--- src/rtl/pattern_detector_moore.sv ---
// -----------------------------------------------------------------------------
// pattern_detector_moore
//
// Parametrised Moore-type serial pattern detector. Accepted bits shift into a
// history register. The found flag is set on the edge where the last N
// accepted bits equal the programmed pattern. A fill counter keeps the flag
// low until N fresh bits have been seen, so the all-zero reset history can
// never match. In non-overlap mode the fill counter restarts after each match.
//
// Optional feature macro: PATTERN_DETECTOR_MATCH_COUNT_EN
//   When defined, a saturating match counter of CNT_W bits is built.
//   When undefined, count is tied to zero and clr_cnt is ignored.
//
// Parameters:
//   N        pattern length in bits (2..16)
//   PATTERN  reset/default pattern; bit N-1 is the first bit received
//   CNT_W    width of the match counter port
//
// Ports:
//   clk       rising-edge clock
//   reset     asynchronous active-low reset
//   x         serial data bit
//   en        sample qualifier; x is taken only when en=1
//   overlap   1 = overlapping matches, 0 = each match needs N fresh bits
//   pat_load  load pat_in into the pattern register (wins over en)
//   pat_in    new pattern
//   y         found flag, driven straight from a register
//   count     saturating match count (zero when the counter is not built)
//   clr_cnt   synchronous clear of count (wins over an increment)
// -----------------------------------------------------------------------------
module pattern_detector_moore #(
  parameter int unsigned    N       = 4,
  parameter logic [N-1:0]   PATTERN = 4'b1101,
  parameter int unsigned    CNT_W   = 8
) (
  input  logic             clk,
  input  logic             reset,
  input  logic             x,
  input  logic             en,
  input  logic             overlap,
  input  logic             pat_load,
  input  logic [N-1:0]     pat_in,
  output logic             y,
  output logic [CNT_W-1:0] count,
  input  logic             clr_cnt
);

  // fill must hold the value N itself, hence N+1 codes
  localparam int unsigned    FW       = $clog2(N + 1);
  localparam logic [FW-1:0]  FILL_MAX = FW'(N);
  localparam logic [FW-1:0]  FILL_ONE = FW'(1);

  logic [N-1:0]  pat_r,   pat_n;
  logic [N-1:0]  hist_r,  hist_n;
  logic [FW-1:0] fill_r,  fill_n;
  logic          found_r, found_n;

  logic [N-1:0]  h_acc_s;
  logic [FW-1:0] f_acc_s;
  logic          match_s;

  // State register for pattern, history, fill gate and found flag
  always_ff @(posedge clk or negedge reset) begin
    if (!reset) begin
      pat_r   <= PATTERN;
      hist_r  <= {N{1'b0}};
      fill_r  <= {FW{1'b0}};
      found_r <= 1'b0;
    end else begin
      pat_r   <= pat_n;
      hist_r  <= hist_n;
      fill_r  <= fill_n;
      found_r <= found_n;
    end
  end

  // Next-state logic: load beats sample, idle holds everything
  always_comb begin
    pat_n   = pat_r;
    hist_n  = hist_r;
    fill_n  = fill_r;
    found_n = found_r;
    match_s = 1'b0;
    h_acc_s = {hist_r[N-2:0], x};
    f_acc_s = (fill_r == FILL_MAX) ? FILL_MAX : (fill_r + FILL_ONE);

    if (pat_load) begin
      // A sample presented together with a load is dropped on purpose
      pat_n   = pat_in;
      fill_n  = {FW{1'b0}};
      found_n = 1'b0;
    end else if (en) begin
      match_s = (f_acc_s == FILL_MAX) && (h_acc_s == pat_r);
      hist_n  = h_acc_s;
      found_n = match_s;
      // overlap only matters on a matching edge: it decides whether the
      // bits of this match may be reused by the next one
      if (match_s && !overlap) begin
        fill_n = {FW{1'b0}};
      end else begin
        fill_n = f_acc_s;
      end
    end else begin
      hist_n = hist_r;
    end
  end

`ifdef PATTERN_DETECTOR_MATCH_COUNT_EN
  localparam logic [CNT_W-1:0] CNT_MAX = {CNT_W{1'b1}};
  localparam logic [CNT_W-1:0] CNT_ONE = CNT_W'(1);

  logic [CNT_W-1:0] count_r, count_n;

  // Match counter register, updated on the same edge as found
  always_ff @(posedge clk or negedge reset) begin
    if (!reset) begin
      count_r <= {CNT_W{1'b0}};
    end else begin
      count_r <= count_n;
    end
  end

  // Counter next value: clear beats increment, increment saturates
  always_comb begin
    count_n = count_r;
    if (clr_cnt) begin
      count_n = {CNT_W{1'b0}};
    end else if (match_s && (count_r != CNT_MAX)) begin
      count_n = count_r + CNT_ONE;
    end else begin
      count_n = count_r;
    end
  end
`else
  logic unused_clr_cnt;
  assign unused_clr_cnt = clr_cnt;
`endif

  // Outputs come straight from registers, no path from x to y
  always_comb begin
    y = found_r;
`ifdef PATTERN_DETECTOR_MATCH_COUNT_EN
    count = count_r;
`else
    count = {CNT_W{1'b0}};
`endif
  end

endmodule

--- config.mk ---
export PLATFORM = asap7
export DESIGN_NAME = pattern_detector_moore
export DESIGN_NICKNAME = d
export VERILOG_FILES = /design/src/rtl/pattern_detector_moore.sv
export SDC_FILE = /design/constraint.sdc
export NUM_CORES = 1
export LEC_CHECK = 0
export BUFFER_PORTS_ARGS = -buffer_cell BUFx3_ASAP7_75t_R
export CAP_MARGIN = 30
export CELL_PAD_IN_SITES_DETAIL_PLACEMENT = 1
export CELL_PAD_IN_SITES_GLOBAL_PLACEMENT = 2
export CORE_MARGIN = 1.2
export CORE_UTILIZATION = 35
export CORNER = TC
export DETAILED_ROUTE_END_ITERATION = 6
export PLACE_DENSITY_LB_ADDON = 0.1
export SETUP_SLACK_MARGIN = 5.0
export SYNTH_ARGS = -nofsm -noshare
export SYNTH_HDL_FRONTEND = slang
export SYNTH_SLANG_ARGS = --single-unit
--- constraint.sdc ---
# times in ps, capacitances in fF
create_clock -name clk -period 290 [get_ports clk]
set_input_delay 14.5 -clock clk [delete_from_list [all_inputs] [get_ports clk]]
set_output_delay 14.5 -clock clk [all_outputs]
set_load 2 [all_outputs]
==> summary.txt, run 1 <==
Status
  • Status: finished clean

Place
  • Placer congestion estimate: 0.4532
  • Dpl cells: 118
  • Placed instance area: 11.11 um2
  • HPWL Detailed: 120.7 um
  • Port Buffer Count: 10
  • Dpl ws: 92.93 ps

Floorplanning
  • Num ports: 20
  • Die footprint: 56.22 um2
  • Core area: 24.41 um2
  • Die width: 7.498 um
  • Core Rows: 18
  • Die H: 7.498 um
  • Starting Density: 0.3728

Setup path
  • CP Max Fanout: 5
  • FF-to-FF setup slack: 95 ps
  • R2r endpoint: y
  • R2r startpoint: fill_r[2]
  • Critical setup path kind: flip-flop to flip-flop
  • Arr. time, crit path: 219 ps
  • Crit end category: flip-flop
  • R2r worst-path depth: 4
  • Crit start category: flip-flop
  • Required time of the critical path: 313 ps

Timing
  • RSZ-0062 raised after global routing: false
  • Final hold viol count: 0
  • Relative slew slack: 0.8309
  • Hold WS: 4.676 ps
  • Worst-Margin Slew: 54.10 ps
  • Setup TNS: 0 ps
  • Pins Over Slew Limit: 0
  • Clk_skew: 3.710 ps
  • Fin crit period: 195.5 ps
  • PnR worst setup slack: 94.51 ps
  • Final setup vio count: 0
  • Period Utilization, post-route: 0.6741
  • Fmax: 5115 MHz

Cells and area
  • Layout area overhead: 33.97%
  • Most common cell after layout, fill and taps aside: BUFx2
  • Post-layout util: 0.4994
  • Post-Layout Cell Count: 131
  • Final instance area: 12.19 um2
  • Fin nets: 107
  • Most frequent cells in the layout: BUFx2 (12), DFFASRHQNx1 (11), TIEHIx1 (11), BUFx3 (10), TIELOx1 (8)
  • Number of fillers in the final layout: 195
  • Antenna diodes: 0
  • Ratio of cells with drive above 1 in the final layout: 0.3474

Route
  • Vias: 607
  • Wire length per cell: 1.237 um
  • Post-Route WL: 162 um
  • Routed length on M3: 68 um
  • Post-DRT Antenna Nets: 0
  • Drc violations: 0
  • M2 wire length: 66 um
  • Drt initial violations: 18
  • Length of routed M4 wiring: 14 um
  • Via density: 4.634
  • Pre-antenna DRT Iters: 3

Power
  • Total Power: 109.3 uW
  • Worst vdd ir: 3.323 mV
  • Cell leakage power: 7.596 nW
  • Pwr Density: 8970 nW/um2

Synthesis
  • Mapped Area: 9.098 um2
  • Cell variety after synth: 20
  • Seq/Total Area, Yosys: 0.4583
  • Yosys warning count: 1
  • Post-synthesis register bit count: 11
  • Mean Syn Cell Area: 0.1422 um2
  • Syn Inst Count: 64

CTS
  • # resized after CTS: 0
  • CTS H-Tree Depth: 1
  • CTS Buffer Depth: 2
  • TritonCTS Buffers: 3
  • CTS sink count: 11
  • Clock Root Buffer: BUFx2
  • Clock-pin slew on the worst setup and hold paths: 24 ps
  • CTS tree: done
  • Worst skew pair latency: 42 ps

Global route
  • Tot GR Track Use: 0.03939
  • Vias in the first global route: 613
  • GRT overflow: 0
  • Largest net degree at the start of global routing: 14
  • First-pass GRT wire length: 277 um

Run
  • Max-cap violations: 0

Worst hold path
  • Hold EP: pat_r[3]
  • Class of the worst hold path: primary input to flip-flop
  • Worst hold start: pat_in[3]
  • Cell depth of the worst hold path: 3
-- what timing repair did --
item,CTS,global route
hold buffers,8,1
setup buffers,0,0
hold endpoints to repair,17,6
-- synthesized netlist by cell type (all sizes together) --
library cell	instances	share of area
AND3	4	0.038
AO32	1	0.013
OA21	3	0.034
NOR2	6	0.058
AO21	6	0.058
AOI211	1	0.019
XOR2	1	0.019
TIEHI	1	0.0048
XNOR2	4	0.077
OA211	2	0.026
BUF	9	0.072
OR3	2	0.019
DFFASRHQN	11	0.46
AOI21	2	0.026
TIELO	1	0.0048
AND2	3	0.035
INV	7	0.038
-- state kept, by name, indices dropped and copies added, names as in the netlist --
name and flops:
hist_r 3, fill_r 3, y 1, pat_r 4
-- how the worst max path moves through the flow --
stage / slack, ps / start / cells past startpoint / endpoint
2_1_floorplan: 106 / fill_r[0] / 4 / y
3_3_place_gp: 95 / fill_r[0] / 4 / y
3_5_place_dp: 93 / fill_r[0] / 4 / y
4_1_cts: 94 / fill_r[2] / 4 / y
5_1_grt: 86 / fill_r[0] / 4 / y
6_report: 95 / fill_r[2] / 4 / y
-- report_power, final --
part           switching [mW]  total (mW)  internal [mW]  leakage (nW)
logic                  0.0114      0.0251         0.0137          5.25
registers             0.00488      0.0429         0.0380          1.83
clock network          0.0163      0.0413         0.0250         0.512
total                  0.0326       0.109         0.0767          7.60
-- per-layer routing --
metal,GRT usage,share of wire
M4,0.01955,0.086
M6,0,0
M2,0.08553,0.41
M3,0.06336,0.42
M7,0,0
M5,0.02821,0.074
-- worst max-delay path: stages, from the launching register on --
cell,delay [ps]
DFFASRHQNx1,80
INVx1,16
AND3x1,25
OA211x2,29
AO32x1,27
-- logic make-up after synthesis --
group                     synth area share
xor gates and xnor gates           0.09615
AOI/OAI and AO/OA                   0.1747
DFF                                 0.4583
other                             0.009615
buffers and inverters               0.1106
and+or+nand+nor                     0.1506
-- area by class of cell --
cell class                      count  area [um2]  share of cell area
Tie cell                           19      0.8311             0.06818
Sequential cell                    11       4.170              0.3421
Clock buffer                        4      0.4228             0.03469
Timing Repair Buffer               19       1.531              0.1256
Inverter                            7      0.3499             0.02871
Tap cell                           36       1.050             0.08612
Multi-Input combinational cell     35       3.835              0.3146
No activity file was read; power rests on OpenSTA's default activity.
==> run 2, diff against run 1 <==
Settings changed: CORE_UTILIZATION 35 to 32.
Clock period 290 ps to 200 ps, I/O delays scaled along.
==> summary.txt, run 2 (same netlist as run 1, synthesis figures left out) <==
Cells and area
  • Antenna diodes: 0 (unchanged)
  • Top Registers: pat_r (4), fill_r (3), hist_r (3) (unchanged)
  • Largest reg by FF count: pat_r (unchanged)
  • Layout area overhead: 37.02% (was 33.97%)
  • Largest register FFs: 4 (unchanged)
  • Most frequent cells in the layout: BUFx3 (14), BUFx2 (13), DFFASRHQNx1 (11), TIEHIx1 (11), TIELOx1 (8) (was BUFx2 (12), DFFASRHQNx1 (11), TIEHIx1 (11), BUFx3 (10), TIELOx1 (8))
  • Fin nets: 111 (was 107)
  • Post-layout util: 0.4639 (was 0.4994)
  • Ratio of cells with drive above 1 in the final layout: 0.3737 (was 0.3474)
  • Number of fillers in the final layout: 206 (was 195)
  • Most common cell after layout, fill and taps aside: BUFx3 (was BUFx2)

Setup path
  • CP Max Fanout: 4 (was 5)
  • Required time of the critical path: 223 ps (was 313 ps)
  • Arr. time, crit path: 211 ps (was 219 ps)
  • Critical setup path kind: flip-flop to flip-flop (unchanged)
  • Crit end category: flip-flop (unchanged)
  • Worst setup path start: fill_r[0] (was fill_r[2])
  • Crit start category: flip-flop (unchanged)
  • R2r startpoint: fill_r[0] (was fill_r[2])

Place
  • Dpl ws: 11.29 ps (was 92.93 ps)
  • Port Buffer Count: 10 (unchanged)
  • Placer congestion estimate: 0.4505 (was 0.4532)
  • HPWL Detailed: 131.6 um (was 120.7 um)

Status
  • Status: finished clean (unchanged)

CTS
  • CTS sink count: 11 (unchanged)
  • CTS tree: done (unchanged)
  • TritonCTS Buffers: 3 (unchanged)
  • CTS Buffer Depth: 2 (unchanged)
  • Worst skew pair latency: 40 ps (was 42 ps)
  • Clock Root Buffer: BUFx2 (unchanged)
  • Clock-pin slew on the worst setup and hold paths: 22 ps (was 24 ps)
  • CTS H-Tree Depth: 1 (unchanged)

Floorplanning
  • Starting Density: 0.3386 (was 0.3728)
  • Num ports: 20 (unchanged)
  • Die footprint: 59.78 um2 (was 56.22 um2)
  • Die width: 7.732 um (was 7.498 um)
  • Die H: 7.732 um (was 7.498 um)
  • Core area: 26.87 um2 (was 24.41 um2)
  • Core Rows: 19 (was 18)

Timing
  • Final hold viol count: 0 (unchanged)
  • Fmax: 5305 MHz (was 5115 MHz)
  • Final setup vio count: 0 (unchanged)
  • PnR worst setup slack: 11.49 ps (was 94.51 ps)
  • Relative slew slack: 0.8295 (was 0.8309)
  • Pins Over Slew Limit: 0 (unchanged)
  • Setup TNS: 0 ps (unchanged)
  • Worst-Margin Slew: 54.55 ps (was 54.10 ps)
  • RSZ-0062 raised after global routing: true (was false)
  • Period Utilization, post-route: 0.9426 (was 0.6741)
  • Clk_skew: 2.341 ps (was 3.710 ps)
  • Fin crit period: 188.5 ps (was 195.5 ps)

Route
  • Drt initial violations: 9 (was 18)
  • Via density: 4.577 (was 4.634)
  • Post-DRT Antenna Nets: 0 (unchanged)
  • Post-Route WL: 174 um (was 162 um)
  • Vias: 627 (was 607)
  • Drc violations: 0 (unchanged)
  • Pre-antenna DRT Iters: 2 (was 3)
  • Wire length per cell: 1.270 um (was 1.237 um)

Global route
  • First-pass GRT wire length: 296 um (was 277 um)
  • Grt M3 use: 0.07853 (was 0.06336)
  • Top Usage Layer GRT: M3 (was M2)
  • M4 global-route usage: 0.01541 (was 0.01955)
  • Largest net degree at the start of global routing: 14 (unchanged)
  • GRT overflow: 0 (unchanged)
  • Vias in the first global route: 701 (was 613)
  • Tot GR Track Use: 0.03925 (was 0.03939)
  • M2 Resource Use GR: 0.07322 (was 0.08553)

Power
  • Total Power: 143.9 uW (was 109.3 uW)
  • Worst vdd ir: 3.018 mV (was 3.323 mV)
  • Cell leakage power: 7.946 nW (was 7.596 nW)
  • Pwr Density: 11540 nW/um2 (was 8970 nW/um2)

Run
  • Max-cap violations: 0 (unchanged)

Worst hold path
  • Worst hold start: pat_in[3] (unchanged)
  • Class of the worst hold path: primary input to flip-flop (unchanged)
## run 2: changes by cell type in the layout (fill, tap and decap cells not counted)
cell and change:
BUFx10 -1, BUFx2 +1, BUFx3 +4
## run 2: critical path: stages (launching register included)
cell and delay [ps]:
DFFASRHQNx1 73, INVx1 20, AND3x1 26, OA211x2 28, AO32x1 25
## run 2: repair_timing
action                                 4_1_cts  5_1_grt
setup buffers                                0        1
setup endpoints to repair                    0        1
hold buffers                                 9        0
endpoints found under the hold margin       17        0
gates resized for setup                      0        0
## run 2: worst paths after layout
kind	endpoint	slack (ps)	cells past startpoint
worst min register to register	hist_r[2]	65	1
max in group asynchronous	pat_r[3]	147	4
min in group asynchronous	fill_r[0]	13	4
worst max-delay path	y	11	4
worst max register to register	y	11	4
worst min-delay path	pat_r[3]	3	3
## run 2: per-layer routing
layer | wire [um] | share of wire
M7 | 0 | 0
M6 | 0 | 0
M5 | 15 | 0.086
M4 | 13 | 0.075
M3 | 85 | 0.49
M2 | 60 | 0.34
## run 2: layout make-up
cell class / count / area [um2] / area share
Clock buffer: 4 / 0.2916 / 0.02339
Multi-Input combinational cell: 35 / 3.835 / 0.3076
Tap cell: 38 / 1.108 / 0.08889
Sequential cell: 11 / 4.170 / 0.3345
Inverter: 7 / 0.3499 / 0.02807
Tie cell: 19 / 0.8311 / 0.06667
Timing Repair Buffer: 23 / 1.881 / 0.1509
## run 2: through the flow
step                std cells  hold WS [ps]  instance area [um2]
floorplan                  81        -16.67                9.842
global placement          123         9.891                11.43
detailed placement        123         10.28                11.43
CTS                       136         1.403                12.38
global route              137        0.3642                12.47
finish                    137         2.633                12.47
## run 2: report_power, final
part / leakage (nW) / internal, mW / switching, mW / total, mW
registers: 1.83 / 0.0552 / 0.00631 / 0.0615
clock network: 0.273 / 0.0203 / 0.0221 / 0.0423
logic: 5.84 / 0.0220 / 0.0181 / 0.0401
==> run 3, diff against run 2 <==
Settings changed: MAX_ROUTING_LAYER set to M5, SKIP_LAST_GASP set to 1, TNS_END_PERCENT set to 100.
==> summary.txt, run 3 (same netlist as run 1, synthesis figures left out) <==
CTS
  • CTS H-Tree Depth: 1 (unchanged)
  • Clock Root Buffer: BUFx2 (unchanged)
  • CTS Buffer Depth: 2 (unchanged)
  • Worst skew pair latency: 40 ps (about the same)
  • CTS tree: done (unchanged)
  • TritonCTS Buffers: 3 (unchanged)
  • CTS sink count: 11 (unchanged)
  • Clock-pin slew on the worst setup and hold paths: 21 ps (was 22 ps)

Place
  • Port Buffer Count: 10 (unchanged)
  • HPWL Detailed: 130.2 um (was 131.6 um)
  • Placer congestion estimate: 0.4751 (was 0.4505)
  • Placed instance area: 11.43 um2 (unchanged)

Setup path
  • R2r endpoint: y (unchanged)
  • Required time of the critical path: 225 ps (was 223 ps)
  • CP Max Fanout: 5 (was 4)
  • Crit-path cells: INVx1 -> AND3x1 -> OA211x2 -> AO32x1 (unchanged)
  • CP Buf/Inv Count: 1 (unchanged)
  • R2r startpoint: fill_r[2] (was fill_r[0])
  • CP max stage delay: 78 ps (was 73 ps)
  • Crit start category: flip-flop (unchanged)
  • Crit end category: flip-flop (unchanged)
  • Slowest cell on the critical path: DFFASRHQNx1 (unchanged)
  • Worst setup path start: fill_r[2] (was fill_r[0])
  • FF-to-FF setup slack: 11 ps (about the same)
  • Critical setup path kind: flip-flop to flip-flop (unchanged)
  • CP delay by family, top: flip-flops (unchanged)
  • Arr. time, crit path: 213 ps (was 211 ps)
  • R2r worst-path depth: 4 (unchanged)

Cells and area
  • Layout area overhead: 37.02% (unchanged)
  • Most frequent cells in the layout: BUFx3 (14), BUFx2 (13), DFFASRHQNx1 (11), TIEHIx1 (11), TIELOx1 (8) (unchanged)
  • Fin nets: 111 (unchanged)
  • Antenna diodes: 0 (unchanged)
  • Number of fillers in the final layout: 198 (was 206)
  • Largest reg by FF count: pat_r (unchanged)
  • Most common cell after layout, fill and taps aside: BUFx3 (unchanged)
  • Top Registers: pat_r (4), fill_r (3), hist_r (3) (unchanged)
  • Ratio of cells with drive above 1 in the final layout: 0.3737 (unchanged)
  • Final instance area: 12.47 um2 (unchanged)
  • Largest register FFs: 4 (unchanged)

Power
  • Cell leakage power: 7.946 nW (unchanged)
  • Total Power: 143.5 uW (was 143.9 uW)
  • Worst vdd ir: 3.142 mV (was 3.018 mV)
  • Pwr Density: 11510 nW/um2 (was 11540 nW/um2)

Timing
  • Hold WS: 3.254 ps (was 2.633 ps)
  • Worst-Margin Slew: 54.31 ps (was 54.55 ps)
  • Fmax: 5304 MHz (was 5305 MHz)
  • Final setup vio count: 0 (unchanged)
  • Final hold viol count: 0 (unchanged)
  • Period Utilization, post-route: 0.9428 (was 0.9426)
  • RSZ-0062 raised after global routing: true (unchanged)
  • Relative slew slack: 0.8303 (was 0.8295)
  • Pins Over Slew Limit: 0 (unchanged)
  • Clk_skew: 2.139 ps (was 2.341 ps)
  • Fin crit period: 188.6 ps (was 188.5 ps)
  • Setup TNS: 0 ps (unchanged)

Floorplanning
  • Die H: 7.732 um (unchanged)
  • Core Rows: 19 (unchanged)
  • Die footprint: 59.78 um2 (unchanged)
  • Die width: 7.732 um (unchanged)
  • Starting Density: 0.3386 (unchanged)
  • Num ports: 20 (unchanged)
  • Core area: 26.87 um2 (unchanged)

Global route
  • Tot GR Track Use: 0.05121 (was 0.03925)
  • Vias in the first global route: 662 (was 701)
  • Largest net degree at the start of global routing: 14 (unchanged)
  • First-pass GRT wire length: 294 um (was 296 um)
  • GRT overflow: 0 (unchanged)

Route
  • Via density: 4.620 (was 4.577)
  • Post-DRT Antenna Nets: 0 (unchanged)
  • Drt initial violations: 1 (was 9)
  • Vias: 633 (was 627)
  • Pre-antenna DRT Iters: 2 (unchanged)
  • Post-Route WL: 170 um (was 174 um)
  • Wire length per cell: 1.241 um (was 1.270 um)
  • Drc violations: 0 (unchanged)

Worst hold path
  • Hold EP: pat_r[3] (unchanged)
  • Worst hold start: pat_in[3] (unchanged)
  • Class of the worst hold path: primary input to flip-flop (unchanged)
  • Cell depth of the worst hold path: 3 (unchanged)

Run
  • Max-cap violations: 0 (unchanged)

Status
  • Status: finished clean (unchanged)
-- run 3: cell counts in the layout (fill, tap and decap cells not counted) --
No cell type changed its count.
-- run 3: stage by stage --
step	util	instances	setup WS [ps]
2_1_floorplan	-	81	16.02
3_3_place_gp	0.4254	123	11.42
3_5_place_dp	0.4254	123	10.99
6_report	0.4639	137	11.45
5_1_grt	0.4639	137	4.720
4_1_cts	0.4607	136	8.133
-- run 3: metal layers --
| layer | wire length [um] | vias to the layer above | track usage |
|---|---|---|---|
| M1 | - | 244 | - |
| M2 | 61 | 343 | 0.07832 |
| M3 | 83 | 32 | 0.07585 |
| M4 | 10 | 14 | 0.01190 |
| M5 | 15 | 0 | 0.02730 |
| M6 | 0 | 0 | - |
| M7 | 0 | - | - |
-- run 3: layout make-up --
cell class	instances	area (um2)	area share
tie cells	19	0.8311	0.06667
flip-flops and latches	11	4.170	0.3345
multi-input cells	35	3.835	0.3076
repair buffers	23	1.881	0.1509
inverters	7	0.3499	0.02807
well taps	38	1.108	0.08889
clock buffers	4	0.2916	0.02339
-- run 3: report_power, final --
part	internal [mW]	switching [mW]	total, mW
Combinational	0.0220	0.0179	0.0399
Clock	0.0203	0.0218	0.0421
Sequential	0.0552	0.00631	0.0615
Total	0.0975	0.0460	0.143
-- run 3: worst max path at each step --
stage               to  cells after the start
floorplan            y                      4
global placement     y                      4
detailed placement   y                      4
CTS                  y                      4
global route         y                      4
finish               y                      4
-- run 3: worst reg2reg max path, stage by stage, from the launching register on --
cell and delay [ps]:
DFFASRHQNx1 78, INVx1 17, AND3x1 26, OA211x2 29, AO32x1 25
-- run 3: timing repair --
item	CTS	global route
gates resized for setup	0	0
endpoints found under the hold margin	17	0
hold buffers	9	0
endpoints found under the setup margin	0	1
setup buffers	0	1
